$ cat src/rtl/shape_processor_pkg.sv
// Shared types for shape_processor and its APB bridge: CTRL SFR layout,
// SHAPE encodings, the legality helper and the bridge FSM states.
package shape_processor_pkg;

   typedef struct packed {
      logic [13:0] reserved1;
      logic [1:0]  shape;
      logic [10:0] reserved0;
      logic [4:0]  operation;
   } ctrl_sfr_reg;

   typedef enum logic [1:0] {
      RECTANGLE = 2'b01,
      TRIANGLE  = 2'b10
   } shape_e;

   typedef enum logic [1:0] {
      ST_IDLE  = 2'd0,
      ST_ISSUE = 2'd1,
      ST_RESP  = 2'd2
   } bridge_state_e;

   localparam int SHAPE_LSB = 16;

   function automatic logic is_legal_shape(input logic [1:0] shape);
      return (shape == RECTANGLE) || (shape == TRIANGLE);
   endfunction

endpackage

$ cat src/rtl/shape_processor_apb_bridge.sv
// APB3 slave that turns each transfer into one registered write/read strobe to
// shape_processor. Optional SHAPE screening on CTRL writes: SHAPE_BRIDGE_SHAPE_CHECK_EN.
module shape_processor_apb_bridge
   import shape_processor_pkg::*;
#(
   parameter int                    ADDR_WIDTH = 12,
   parameter logic [ADDR_WIDTH-1:0] CTRL_ADDR  = 'h000
) (
   input  logic                  clk,
   input  logic                  rst_n,
   input  logic                  psel,
   input  logic                  penable,
   input  logic                  pwrite,
   input  logic [ADDR_WIDTH-1:0] paddr,
   input  logic [31:0]           pwdata,
   output logic                  pready,
   output logic [31:0]           prdata,
   output logic                  pslverr,
   output logic                  write,
   output logic [31:0]           write_data,
   output logic                  read,
   input  logic [31:0]           read_data,
   input  logic                  error,
   output logic [1:0]            dbg_state
);

   // Handshake: a transfer is accepted on psel && !penable in IDLE; the
   // strobe fires the next cycle, and pready completes it one cycle later.
   // Dropping psel before completion abandons the transfer without pready.

   bridge_state_e state_q, state_d;
   logic          pwrite_q, pwrite_d;
   logic          hit_q, hit_d;
   logic          shape_ok_q, shape_ok_d;
   logic          write_q, write_d;
   logic          read_q, read_d;
   logic [31:0]   write_data_q, write_data_d;
   logic          pready_q, pready_d;
   logic          pslverr_q, pslverr_d;
   logic [31:0]   prdata_q, prdata_d;

   logic          setup;
   logic          addr_hit;
   logic          shape_ok_in;

   assign setup    = psel && !penable;
   assign addr_hit = (paddr == CTRL_ADDR);

`ifdef SHAPE_BRIDGE_SHAPE_CHECK_EN
   assign shape_ok_in = is_legal_shape(pwdata[SHAPE_LSB+1:SHAPE_LSB]);
`else
   assign shape_ok_in = 1'b1;
`endif

   always_comb begin
      state_d      = state_q;
      pwrite_d     = pwrite_q;
      hit_d        = hit_q;
      shape_ok_d   = shape_ok_q;
      write_d      = 1'b0;
      read_d       = 1'b0;
      write_data_d = write_data_q;
      pready_d     = 1'b0;
      pslverr_d    = 1'b0;
      prdata_d     = 32'h0;

      case (state_q)
         ST_IDLE: begin
            if (setup) begin
               state_d    = ST_ISSUE;
               pwrite_d   = pwrite;
               hit_d      = addr_hit;
               shape_ok_d = shape_ok_in;
               // Strobes are decided here so they are flop outputs in ISSUE.
               if (addr_hit) begin
                  if (pwrite && shape_ok_in) begin
                     write_d      = 1'b1;
                     write_data_d = pwdata;
                  end else if (!pwrite) begin
                     read_d = 1'b1;
                  end
               end
            end
         end
         ST_ISSUE: begin
            if (!psel) begin
               state_d = ST_IDLE;
            end else begin
               state_d  = ST_RESP;
               pready_d = 1'b1;
               if (hit_q && (!pwrite_q || shape_ok_q)) begin
                  pslverr_d = error;
                  prdata_d  = pwrite_q ? 32'h0 : read_data;
               end else begin
                  pslverr_d = 1'b1;
               end
            end
         end
         ST_RESP: begin
            state_d = ST_IDLE;
         end
         default: begin
            state_d = ST_IDLE;
         end
      endcase
   end

   always_ff @(posedge clk or negedge rst_n) begin
      if (!rst_n) begin
         state_q      <= ST_IDLE;
         pwrite_q     <= 1'b0;
         hit_q        <= 1'b0;
         shape_ok_q   <= 1'b0;
         write_q      <= 1'b0;
         read_q       <= 1'b0;
         write_data_q <= 32'h0;
         pready_q     <= 1'b0;
         pslverr_q    <= 1'b0;
         prdata_q     <= 32'h0;
      end else begin
         state_q      <= state_d;
         pwrite_q     <= pwrite_d;
         hit_q        <= hit_d;
         shape_ok_q   <= shape_ok_d;
         write_q      <= write_d;
         read_q       <= read_d;
         write_data_q <= write_data_d;
         pready_q     <= pready_d;
         pslverr_q    <= pslverr_d;
         prdata_q     <= prdata_d;
      end
   end

   assign pready     = pready_q;
   assign prdata     = prdata_q;
   assign pslverr    = pslverr_q;
   assign write      = write_q;
   assign read       = read_q;
   assign write_data = write_data_q;
   assign dbg_state  = state_q;

endmodule
$ cat config.mk
export PLATFORM = asap7
export DESIGN_NAME = shape_processor_apb_bridge
export DESIGN_NICKNAME = d
export VERILOG_FILES = /design/src/rtl/shape_processor_pkg.sv /design/src/rtl/shape_processor_apb_bridge.sv
export SDC_FILE = /design/constraint.sdc
export NUM_CORES = 1
export LEC_CHECK = 0
export ABC_AREA = 1
export BUFFER_PORTS_ARGS = -buffer_cell BUFx4_ASAP7_75t_R
export CORE_MARGIN = 0.5
export CORE_UTILIZATION = 40
export CORNER = BC
export DETAILED_ROUTE_END_ITERATION = 7
export PLACE_DENSITY_LB_ADDON = 0.25
export SYNTH_ARGS = -nofsm -noshare
export SYNTH_HDL_FRONTEND = slang
export SYNTH_SLANG_ARGS = --single-unit
$ cat constraint.sdc
# times in ps, capacitances in fF
create_clock -name clk -period 165 [get_ports clk]
set_input_delay 49.5 -clock clk [delete_from_list [all_inputs] [get_ports clk]]
set_output_delay 49.5 -clock clk [all_outputs]
set_load 1 [all_outputs]
==> flow_summary.json, run 1 <==
{
  "root_buffer": "BUFx4",
  "holdWs_ps": 8.37,
  "path_cells": "BUFx3 -> INVx2 -> BUFx6f",
  "instances_no_fill": 704,
  "p_comb_share_pct": 17.3,
  "critPathLaunch": "dbg_state[1]",
  "power_density_nw_per_um2": 12000,
  "r2r_cells": 7,
  "required_ps": 116,
  "p_int_uw": 661,
  "synth_area_leader_cell": "DFFASRHQNx1",
  "fmax_mhz": 5670,
  "m4_usage_pct": 3.65,
  "initial_core_util_pct": 41.2,
  "critPathTopFamily": "flip-flops",
  "dieArea_um2": 158,
  "r2r_start": "dbg_state[0]",
  "cap_violations": 0,
  "area_growth_pct": 55.7,
  "postLayoutSetupSlackWorst_ps": -11.4,
  "ant_nets": 0,
  "relSlewSlack_pct": 82.4,
  "leakage_nw": 52.3,
  "switching_share_pct": 34.1,
  "synth_area_leaders": "DFFASRHQNx1, NAND3x1, NAND2x2",
  "synth_top_area_share_pct": 51.5,
  "ys_seq_area_share_pct": 51.5,
  "endpoint": "dbg_state[1]",
  "wire_per_inst_um": 1.53,
  "grt_max_degree": 35,
  "gr-usage-m2_pct": 17.4,
  "crit_type": "reg2out",
  "slew_viol_final": 0,
  "rsz0062_at_grt": "true",
  "setup_viol": 35,
  "hold_buffers": 0,
  "drtPass1Iterations": 4,
  "vdd.ir_drop.worst_mv": 5.56,
  "slowest_stage": "DFFASRHQNx1",
  "routed_wl_um": 1080,
  "place_inst": 635,
  "cts_tree": "built",
  "violations": "negative setup slack",
  "cts.path.max_buffers": 2,
  "grtUsageTotal_pct": 8.76,
  "max_stage_delay_ps": 45,
  "synth_seq_cells": 73,
  "synth_cell_types": 24,
  "clk_pin_slew_ps": 19,
  "status": "finished, violations left",
  "antennaDiodeCount": 0,
  "postSynthCellCount": 324,
  "worstPathArrival_ps": 127,
  "grt_pass1_wl_um": 1790,
  "worst-path-buf-inv": 3,
  "clk_latency_ps": 47,
  "grt_pass1_vias": 4014,
  "clock_power_share_pct": 45.8,
  "cts.sinks": 73,
  "design.portCount": 152,
  "preCtsSetupSlack_ps": -17.5,
  "syn_area_per_cell_um2": 0.166,
  "crit_path_start_kind": "register",
  "worst-path-stages": 3,
  "first_iter_violations": 29,
  "fin_crit_ps": 176,
  "viasPerCell": 5.48,
  "postLayoutCoreUtil_pct": 64.1,
  "r2r-end": "write_data[27]",
  "gr-total-overflow": 0,
  "power_frac_seq_pct": 36.9,
  "top_usage_layer": "M3",
  "hp-class": "in2async",
  "fp.dieH_um": 12.6,
  "route.detailed.drc": 0,
  "reg2reg_slack_ps": -7,
  "core_area_um2": 130,
  "drive_above_1_share_pct": 48.9,
  "cts_htree_levels": 3,
  "use_m3_pct": 18.1,
  "skew_ps": 2.79,
  "power_switching_uw": 342,
  "endpoint_kind": "primary output",
  "place_congestion": 0.539,
  "n_fill_cell": 641,
  "synth-warning-count": 1,
  "nets": 697,
  "rows": 42,
  "die_w_um": 12.6,
  "finalCritPeriodShare_pct": 107,
  "tightest_slew_ps": 56.5,
  "numPortBuffers": 151,
  "hold_viol": 0,
  "cts_buffers": 9,
  "num_vias": 3858,
  "place_hpwl_um": 799,
  "syn_area_um2": 53.7,
  "total_power_mw": 1.00,
  "crit_fanout": 2
}
==> through the flow <==
stage / cell area (µm²) / setup TNS, ps
after global routing: 83.6 / -434
after floorplan: 56.9 / 0
after global placement: 74.7 / -467
after detailed placement: 74.7 / -494
after CTS: 80.2 / -51.0
final: 83.6 / -159
==> layout by cell type (no fill, tap or decap), drive strengths merged <==
master     count
INV           81
NAND2         38
NOR2          12
OAI21         33
BUF          238
AND2           2
DFFASRHQN     73
AOI211         1
TIEHI         73
AND3          35
AO21           1
NAND3         32
NOR3           1
==> registers in the layout, summed over array words and instances (netlist names) <==
signal	count
shape_ok_q	1
hit_q	1
pready	1
dbg_state	2
pslverr	1
read	1
write	1
write_data	32
prdata	32
pwrite_q	1
==> layout make-up <==
type | count | area, µm² | share of cell area [%]
Sequential cell | 73 | 27.7 | 33.1
Tap cell | 84 | 2.45 | 2.93
Clock buffer | 11 | 1.22 | 1.46
Inverter | 76 | 3.66 | 4.38
Timing Repair Buffer | 227 | 25.3 | 30.3
Clock inverter | 5 | 0.467 | 0.558
Multi-Input combinational cell | 155 | 19.7 | 23.5
Tie cell | 73 | 3.19 | 3.82
==> timing repair <==
item,CTS,global route
endpoints found under the setup margin,36,102
pin swaps,0,47
setup buffers,31,22
resized for setup,60,53
cloned,0,0
==> worst register-to-register path, stage by stage, from the launching register on <==
cell and delay (ps):
DFFASRHQNx1 49, BUFx3 18, AND2x4 13, AND3x4 26
INVx8 15, BUFx12f 19, OAI21x1 11, NAND2x2 9
==> Yosys cell counts <==
master       count
INVx1           74
DFFASRHQNx1     73
AND3x1          33
NAND2x2         33
OAI21x1         33
NAND3x1         32
BUFx12f          7
NOR2x1           7
BUFx2            5
NAND2x1          5
NOR2x2           5
BUFx3            3
BUFx6f           3
AND2x2           1
AND2x4           1
AND3x2           1
AND3x4           1
AO21x1           1
AOI211x1         1
BUFx4f           1
INVx2            1
INVx8            1
NOR3x2           1
TIEHIx1          1
==> layer usage <==
metal,up-vias,routed length (µm)
M7,-,0
M6,0,0
M5,0,58
M4,102,102
M3,251,551
M2,2014,363
M1,1491,-
==> power groups by stage <==
stage	clock network (mW)	registers [mW]	logic, mW
2_1_floorplan	0	0.382	0.0614
3_5_place_dp	0	0.382	0.161
3_3_place_gp	0	0.382	0.160
6_report	0.459	0.370	0.174
5_1_grt	0.484	0.370	0.181
4_1_cts	0.464	0.371	0.167
==> cell families after synthesis <==
logic type,count (synthesis),share of synthesized area [%]
flops,73,51.5
compound gates,35,7.65
buf+inv,95,12.0
other cells,1,0.0814
simple gates,120,28.7
==> worst min path at each step <==
stage | endpoint | depth (start not counted) | start | slack (ps)
final | prdata[13] | 1 | rst_n | 8
after CTS | write_data[25] | 1 | rst_n | 10
after floorplan | dbg_state[0] | 0 | rst_n | 33
after detailed placement | shape_ok_q | 1 | shape_ok_q | 38
after global routing | prdata[13] | 1 | rst_n | 6
after global placement | shape_ok_q | 1 | shape_ok_q | 38
Power figures use the tool's default switching activity.
==> inputs of run 2 (changes only) <==
--- a/config.mk
+++ b/config.mk
@@ -10,7 +10,10 @@
 export CORE_MARGIN = 0.5
 export CORE_UTILIZATION = 40
 export CORNER = BC
+export CTS_CLUSTER_SIZE = 8
 export DETAILED_ROUTE_END_ITERATION = 7
+export GPL_TIMING_DRIVEN = 0
+export MAX_ROUTING_LAYER = M5
 export PLACE_DENSITY_LB_ADDON = 0.25
 export SYNTH_ARGS = -nofsm -noshare
 export SYNTH_HDL_FRONTEND = slang
==> flow_summary.json, run 2 (synthesis results as in run 1) <==
{
  "finalSetupTns_ps": -227,
  "fmax_mhz": 5770,
  "initial_core_util_pct": 41.2,
  "postLayoutCoreUtil_pct": 64.3,
  "first_iter_violations": 58,
  "hold_viol": 0,
  "leakage_nw": 52.9,
  "skew_ps": 2.38,
  "num_vias": 3811,
  "fin_crit_ps": 173,
  "fp.dieH_um": 12.6,
  "total_power_mw": 1.07,
  "final_cell_mix": "BUFx4, DFFASRHQNx1, TIEHIx1",
  "worst-path-stages": 7,
  "crit_type": "reg2reg",
  "drtPass1Iterations": 3,
  "numPortBuffers": 151,
  "hold_buffers": 0,
  "dieArea_um2": 158,
  "root_buffer": "BUFx4",
  "path_cells": "BUFx3 -> AND2x4 -> AND3x2 -> BUFx12f -> BUFx12f -> NAND3x1 -> NAND2x2",
  "setup_viol": 35,
  "crit_path_start_kind": "register",
  "cts.sinks": 73,
  "p_comb_share_pct": 16.3,
  "cts_buffers": 9,
  "cts_htree_levels": 3,
  "route.detailed.drc": 0,
  "critPathTopFamily": "simple AND/OR/NAND/NOR gates",
  "required_ps": 198,
  "worstPathArrival_ps": 206,
  "ant_nets": 0,
  "clk_pin_slew_ps": 18,
  "worst-path-buf-inv": 3,
  "relSlewSlack_pct": 45.8,
  "nets": 691,
  "power_density_nw_per_um2": 12800,
  "design.portCount": 152,
  "violations": "negative setup slack",
  "grtUsageTotal_pct": 11.2,
  "place_hpwl_um": 772,
  "power_frac_seq_pct": 34.6,
  "r2r_cells": 7,
  "max_stage_delay_ps": 48,
  "rsz0062_at_grt": "true",
  "final_common_cell": "BUFx4",
  "antennaDiodeCount": 0,
  "status": "finished, violations left",
  "finalCritPeriodShare_pct": 105,
  "viasPerCell": 5.46,
  "area_growth_pct": 56.1,
  "switching_share_pct": 31.9,
  "power_switching_uw": 342,
  "tightest_slew_ps": 173,
  "postLayoutSetupSlackWorst_ps": -8.36,
  "grt_max_degree": 74,
  "cts.path.max_buffers": 2,
  "core_area_um2": 130,
  "place_congestion": 0.579,
  "rows": 42,
  "hp-class": "in2reg",
  "slowest_stage": "DFFASRHQNx1",
  "crit_fanout": 10,
  "routed_wl_um": 1070,
  "cts_tree": "built",
  "endpoint_kind": "register",
  "die_w_um": 12.6,
  "drive_above_1_share_pct": 47.9,
  "clock_power_share_pct": 49.1,
  "cap_violations": 0,
  "gr-total-overflow": 0,
  "crit_top_cell": "BUFx12f",
  "slew_viol_final": 0,
  "p_int_uw": 730,
  "grt_pass1_wl_um": 1760,
  "grt_pass1_vias": 3964,
  "clk_latency_ps": 46,
  "hold_depth": 2,
  "vdd.ir_drop.worst_mv": 5.24,
  "wire_per_inst_um": 1.53
}
## run 2: layer usage
| layer | vias to the layer above | track usage (%) | routed length (µm) |
|---|---|---|---|
| M1 | 1479 | - | - |
| M2 | 2011 | 17.5 | 376 |
| M3 | 220 | 16.7 | 522 |
| M4 | 101 | 3.83 | 96 |
| M5 | 0 | 4.57 | 69 |
| M6 | 0 | - | 0 |
| M7 | - | - | 0 |
## run 2: worst paths after layout
kind / startpoint / slack, ps / endpoint
worst max register to register: dbg_state[0] / -8 / write_data[19]
min in group asynchronous: rst_n / 14 / prdata[21]
max in group asynchronous: rst_n / 97 / write_data[2]
worst min register to register: shape_ok_q / 39 / shape_ok_q
worst max-delay path: dbg_state[0] / -8 / write_data[19]
worst min-delay path: pwrite / 12 / read
## run 2: what timing repair did
action / in CTS / in global routing
endpoints found under the setup margin: 70 / 103
pin swaps: 0 / 7
resized for setup: 69 / 37
cloned: 3 / 0
setup buffers: 34 / 14
## run 2: worst register-to-register path, stage by stage (launching register included)
cell	delay (ps)
DFFASRHQNx1	48
BUFx3	17
AND2x4	13
AND3x2	23
BUFx12f	17
BUFx12f	18
NAND3x1	14
NAND2x2	9
## run 2: stage by stage
| step | instance area [µm²] | instances | hold WS (ps) | setup WS, ps |
|---|---|---|---|---|
| 4_1_cts | 81.8 | 684 | 10.3 | -7.14 |
| 6_report | 83.8 | 698 | 12.4 | -8.36 |
| 2_1_floorplan | 56.9 | 396 | 32.6 | 6.70 |
| 3_3_place_gp | 74.7 | 631 | 38.5 | -18.1 |
| 5_1_grt | 83.8 | 698 | 9.07 | -13.1 |
| 3_5_place_dp | 74.7 | 631 | 38.6 | -19.7 |
## run 2: layout make-up
type                            instances  area, µm²
Buffer                                 19       3.37
Fill cell                             707       46.6
Timing Repair Buffer                  202       21.7
Inverter                               76       3.63
Sequential cell                        73       27.7
Multi-Input combinational cell        155       19.8
Tie cell                               73       3.19
Clock buffer                           12       1.62
Clock inverter                          4      0.365
Tap cell                               84       2.45
## run 2: power by group through the flow
stage	clock [mW]	sequential, mW	combinational [mW]
final	0.526	0.371	0.175
after global routing	0.553	0.370	0.183
after CTS	0.533	0.371	0.174
after detailed placement	0	0.382	0.159
after global placement	0	0.382	0.158
after floorplan	0	0.382	0.0614
==> inputs of run 3 (changes only) <==
--- a/config.mk
+++ b/config.mk
@@ -6,7 +6,7 @@
 export NUM_CORES = 1
 export LEC_CHECK = 0
 export ABC_AREA = 1
-export BUFFER_PORTS_ARGS = -buffer_cell BUFx4_ASAP7_75t_R
+export BUFFER_PORTS_ARGS = -buffer_cell BUFx2_ASAP7_75t_R
 export CORE_MARGIN = 0.5
 export CORE_UTILIZATION = 40
 export CORNER = BC
@@ -15,6 +15,7 @@
 export GPL_TIMING_DRIVEN = 0
 export MAX_ROUTING_LAYER = M5
 export PLACE_DENSITY_LB_ADDON = 0.25
+export SKIP_CTS_REPAIR_TIMING = 1
 export SYNTH_ARGS = -nofsm -noshare
 export SYNTH_HDL_FRONTEND = slang
 export SYNTH_SLANG_ARGS = --single-unit
==> flow_summary.json, run 3 (synthesis results as in run 1) <==
{
  "dpl_cell_area_um2": 70.3,
  "violations": "negative setup slack",
  "final_common_cell": "BUFx2",
  "fmax_mhz": 5740,
  "leakage_nw": 45.4,
  "antennaDiodeCount": 0,
  "place_hpwl_um": 744,
  "design.portCount": 152,
  "setup_viol": 32,
  "die_w_um": 12.6,
  "crit_fanout": 4,
  "grt_pass1_wl_um": 1650,
  "route.detailed.drc": 0,
  "clk_pin_slew_ps": 18,
  "instances_no_fill": 686,
  "stdcell_area_um2": 77.7,
  "num_vias": 3790,
  "place_congestion": 0.588,
  "grt_pass1_vias": 3866,
  "drive_above_1_share_pct": 47.5,
  "clock_power_share_pct": 48.0,
  "total_power_mw": 1.00,
  "numPortBuffers": 151,
  "fp.dieH_um": 12.6,
  "cts.sinks": 73,
  "wire_per_inst_um": 1.55,
  "area_growth_pct": 44.7,
  "place_inst": 631,
  "endpoint_kind": "primary output",
  "nets": 679,
  "cts.path.max_buffers": 2,
  "p_int_uw": 675,
  "required_ps": 116,
  "grtUsageTotal_pct": 10.6,
  "cts_tree": "built",
  "drtPass1Iterations": 4,
  "power_switching_uw": 328,
  "hp-class": "in2reg",
  "gr-total-overflow": 0,
  "core_area_um2": 130,
  "rsz0062_at_grt": "true",
  "switching_share_pct": 32.7,
  "slew_viol_final": 0,
  "fin_crit_ps": 174,
  "postLayoutSetupSlackWorst_ps": -9.15,
  "cts_buffers": 9,
  "n_fill_cell": 705,
  "root_buffer": "BUFx4",
  "cts_htree_levels": 3,
  "dr_wl_m3_um": 521,
  "crit_type": "reg2out",
  "drt-m2-wl_um": 371,
  "cap_violations": 0,
  "p_comb_share_pct": 15.0,
  "routed_wl_um": 1070,
  "hold_viol": 0,
  "dieArea_um2": 158,
  "crit_path_start_kind": "register",
  "power_density_nw_per_um2": 12900,
  "worstPathArrival_ps": 125,
  "finalCritPeriodShare_pct": 106,
  "rows": 42,
  "power_frac_seq_pct": 37.0,
  "initial_core_util_pct": 41.2,
  "final_cell_mix": "BUFx2, BUFx3, DFFASRHQNx1, TIEHIx1, INVx1",
  "m4_length_um": 100,
  "grt_max_degree": 74,
  "skew_ps": 2.95,
  "status": "finished, violations left",
  "viasPerCell": 5.52,
  "first_iter_violations": 52,
  "vdd.ir_drop.worst_mv": 5.38,
  "relSlewSlack_pct": 19.2,
  "finalSetupTns_ps": -154,
  "clk_latency_ps": 47,
  "tightest_slew_ps": 259,
  "ant_nets": 0
}
[run 3: cell count changes in the layout (fill, tap and decap cells not counted), sizes merged]
cell / before / now
BUF: 233 / 221
[run 3: worst paths after layout]
kind	start	to	slack, ps	depth (start not counted)
worst max-delay path	dbg_state[1]	dbg_state[1]	-9	2
worst min-delay path	read_data[25]	prdata[25]	9	2
worst max register to register	dbg_state[1]	write_data[19]	-7	6
worst min register to register	shape_ok_q	shape_ok_q	39	1
max in group asynchronous	rst_n	write_data[11]	62	1
min in group asynchronous	rst_n	write_data[22]	43	1
[run 3: final cells by class]
cell class | count | area [µm²] | share of cell area [%]
buffer | 19 | 3.37 | 4.33
clock buffer | 13 | 1.53 | 1.97
clock inverter | 3 | 0.262 | 0.338
inverter | 76 | 3.72 | 4.78
multi-input combinational | 155 | 19.6 | 25.2
sequential | 73 | 27.7 | 35.6
tap | 84 | 2.45 | 3.15
tie | 73 | 3.19 | 4.11
timing repair buffer | 189 | 15.9 | 20.4
timing repair inverter | 1 | 0.102 | 0.131
[run 3: critical path, stage by stage, from the launching register on]
cell and delay (ps):
DFFASRHQNx1 53, INVx1 11, BUFx3 14
[run 3: routing by layer]
layer / GRT usage (%) / up-vias / share of wire (%)
M1: - / 1455 / -
M2: 15.9 / 1986 / 35
M3: 15.8 / 245 / 49
M4: 3.93 / 104 / 9.4
M5: 4.76 / 0 / 6.8
M6: - / 0 / 0
M7: - / - / 0
[run 3: through the flow]
step	utilization (%)	hold WS (ps)	worst slack [ps]
after floorplan	-	32.6	6.70
after global placement	53.9	38.5	-15.0
after detailed placement	53.9	39.1	-17.4
after CTS	55.3	7.05	-14.0
after global routing	59.6	4.90	-15.6
final	59.6	9.16	-9.15
[run 3: power groups by stage]
stage	Combinational (mW)	Clock (mW)	Sequential [mW]
finish	0.151	0.481	0.371
global route	0.158	0.512	0.371
CTS	0.132	0.490	0.371
detailed placement	0.132	0	0.383
global placement	0.131	0	0.382
floorplan	0.0614	0	0.382
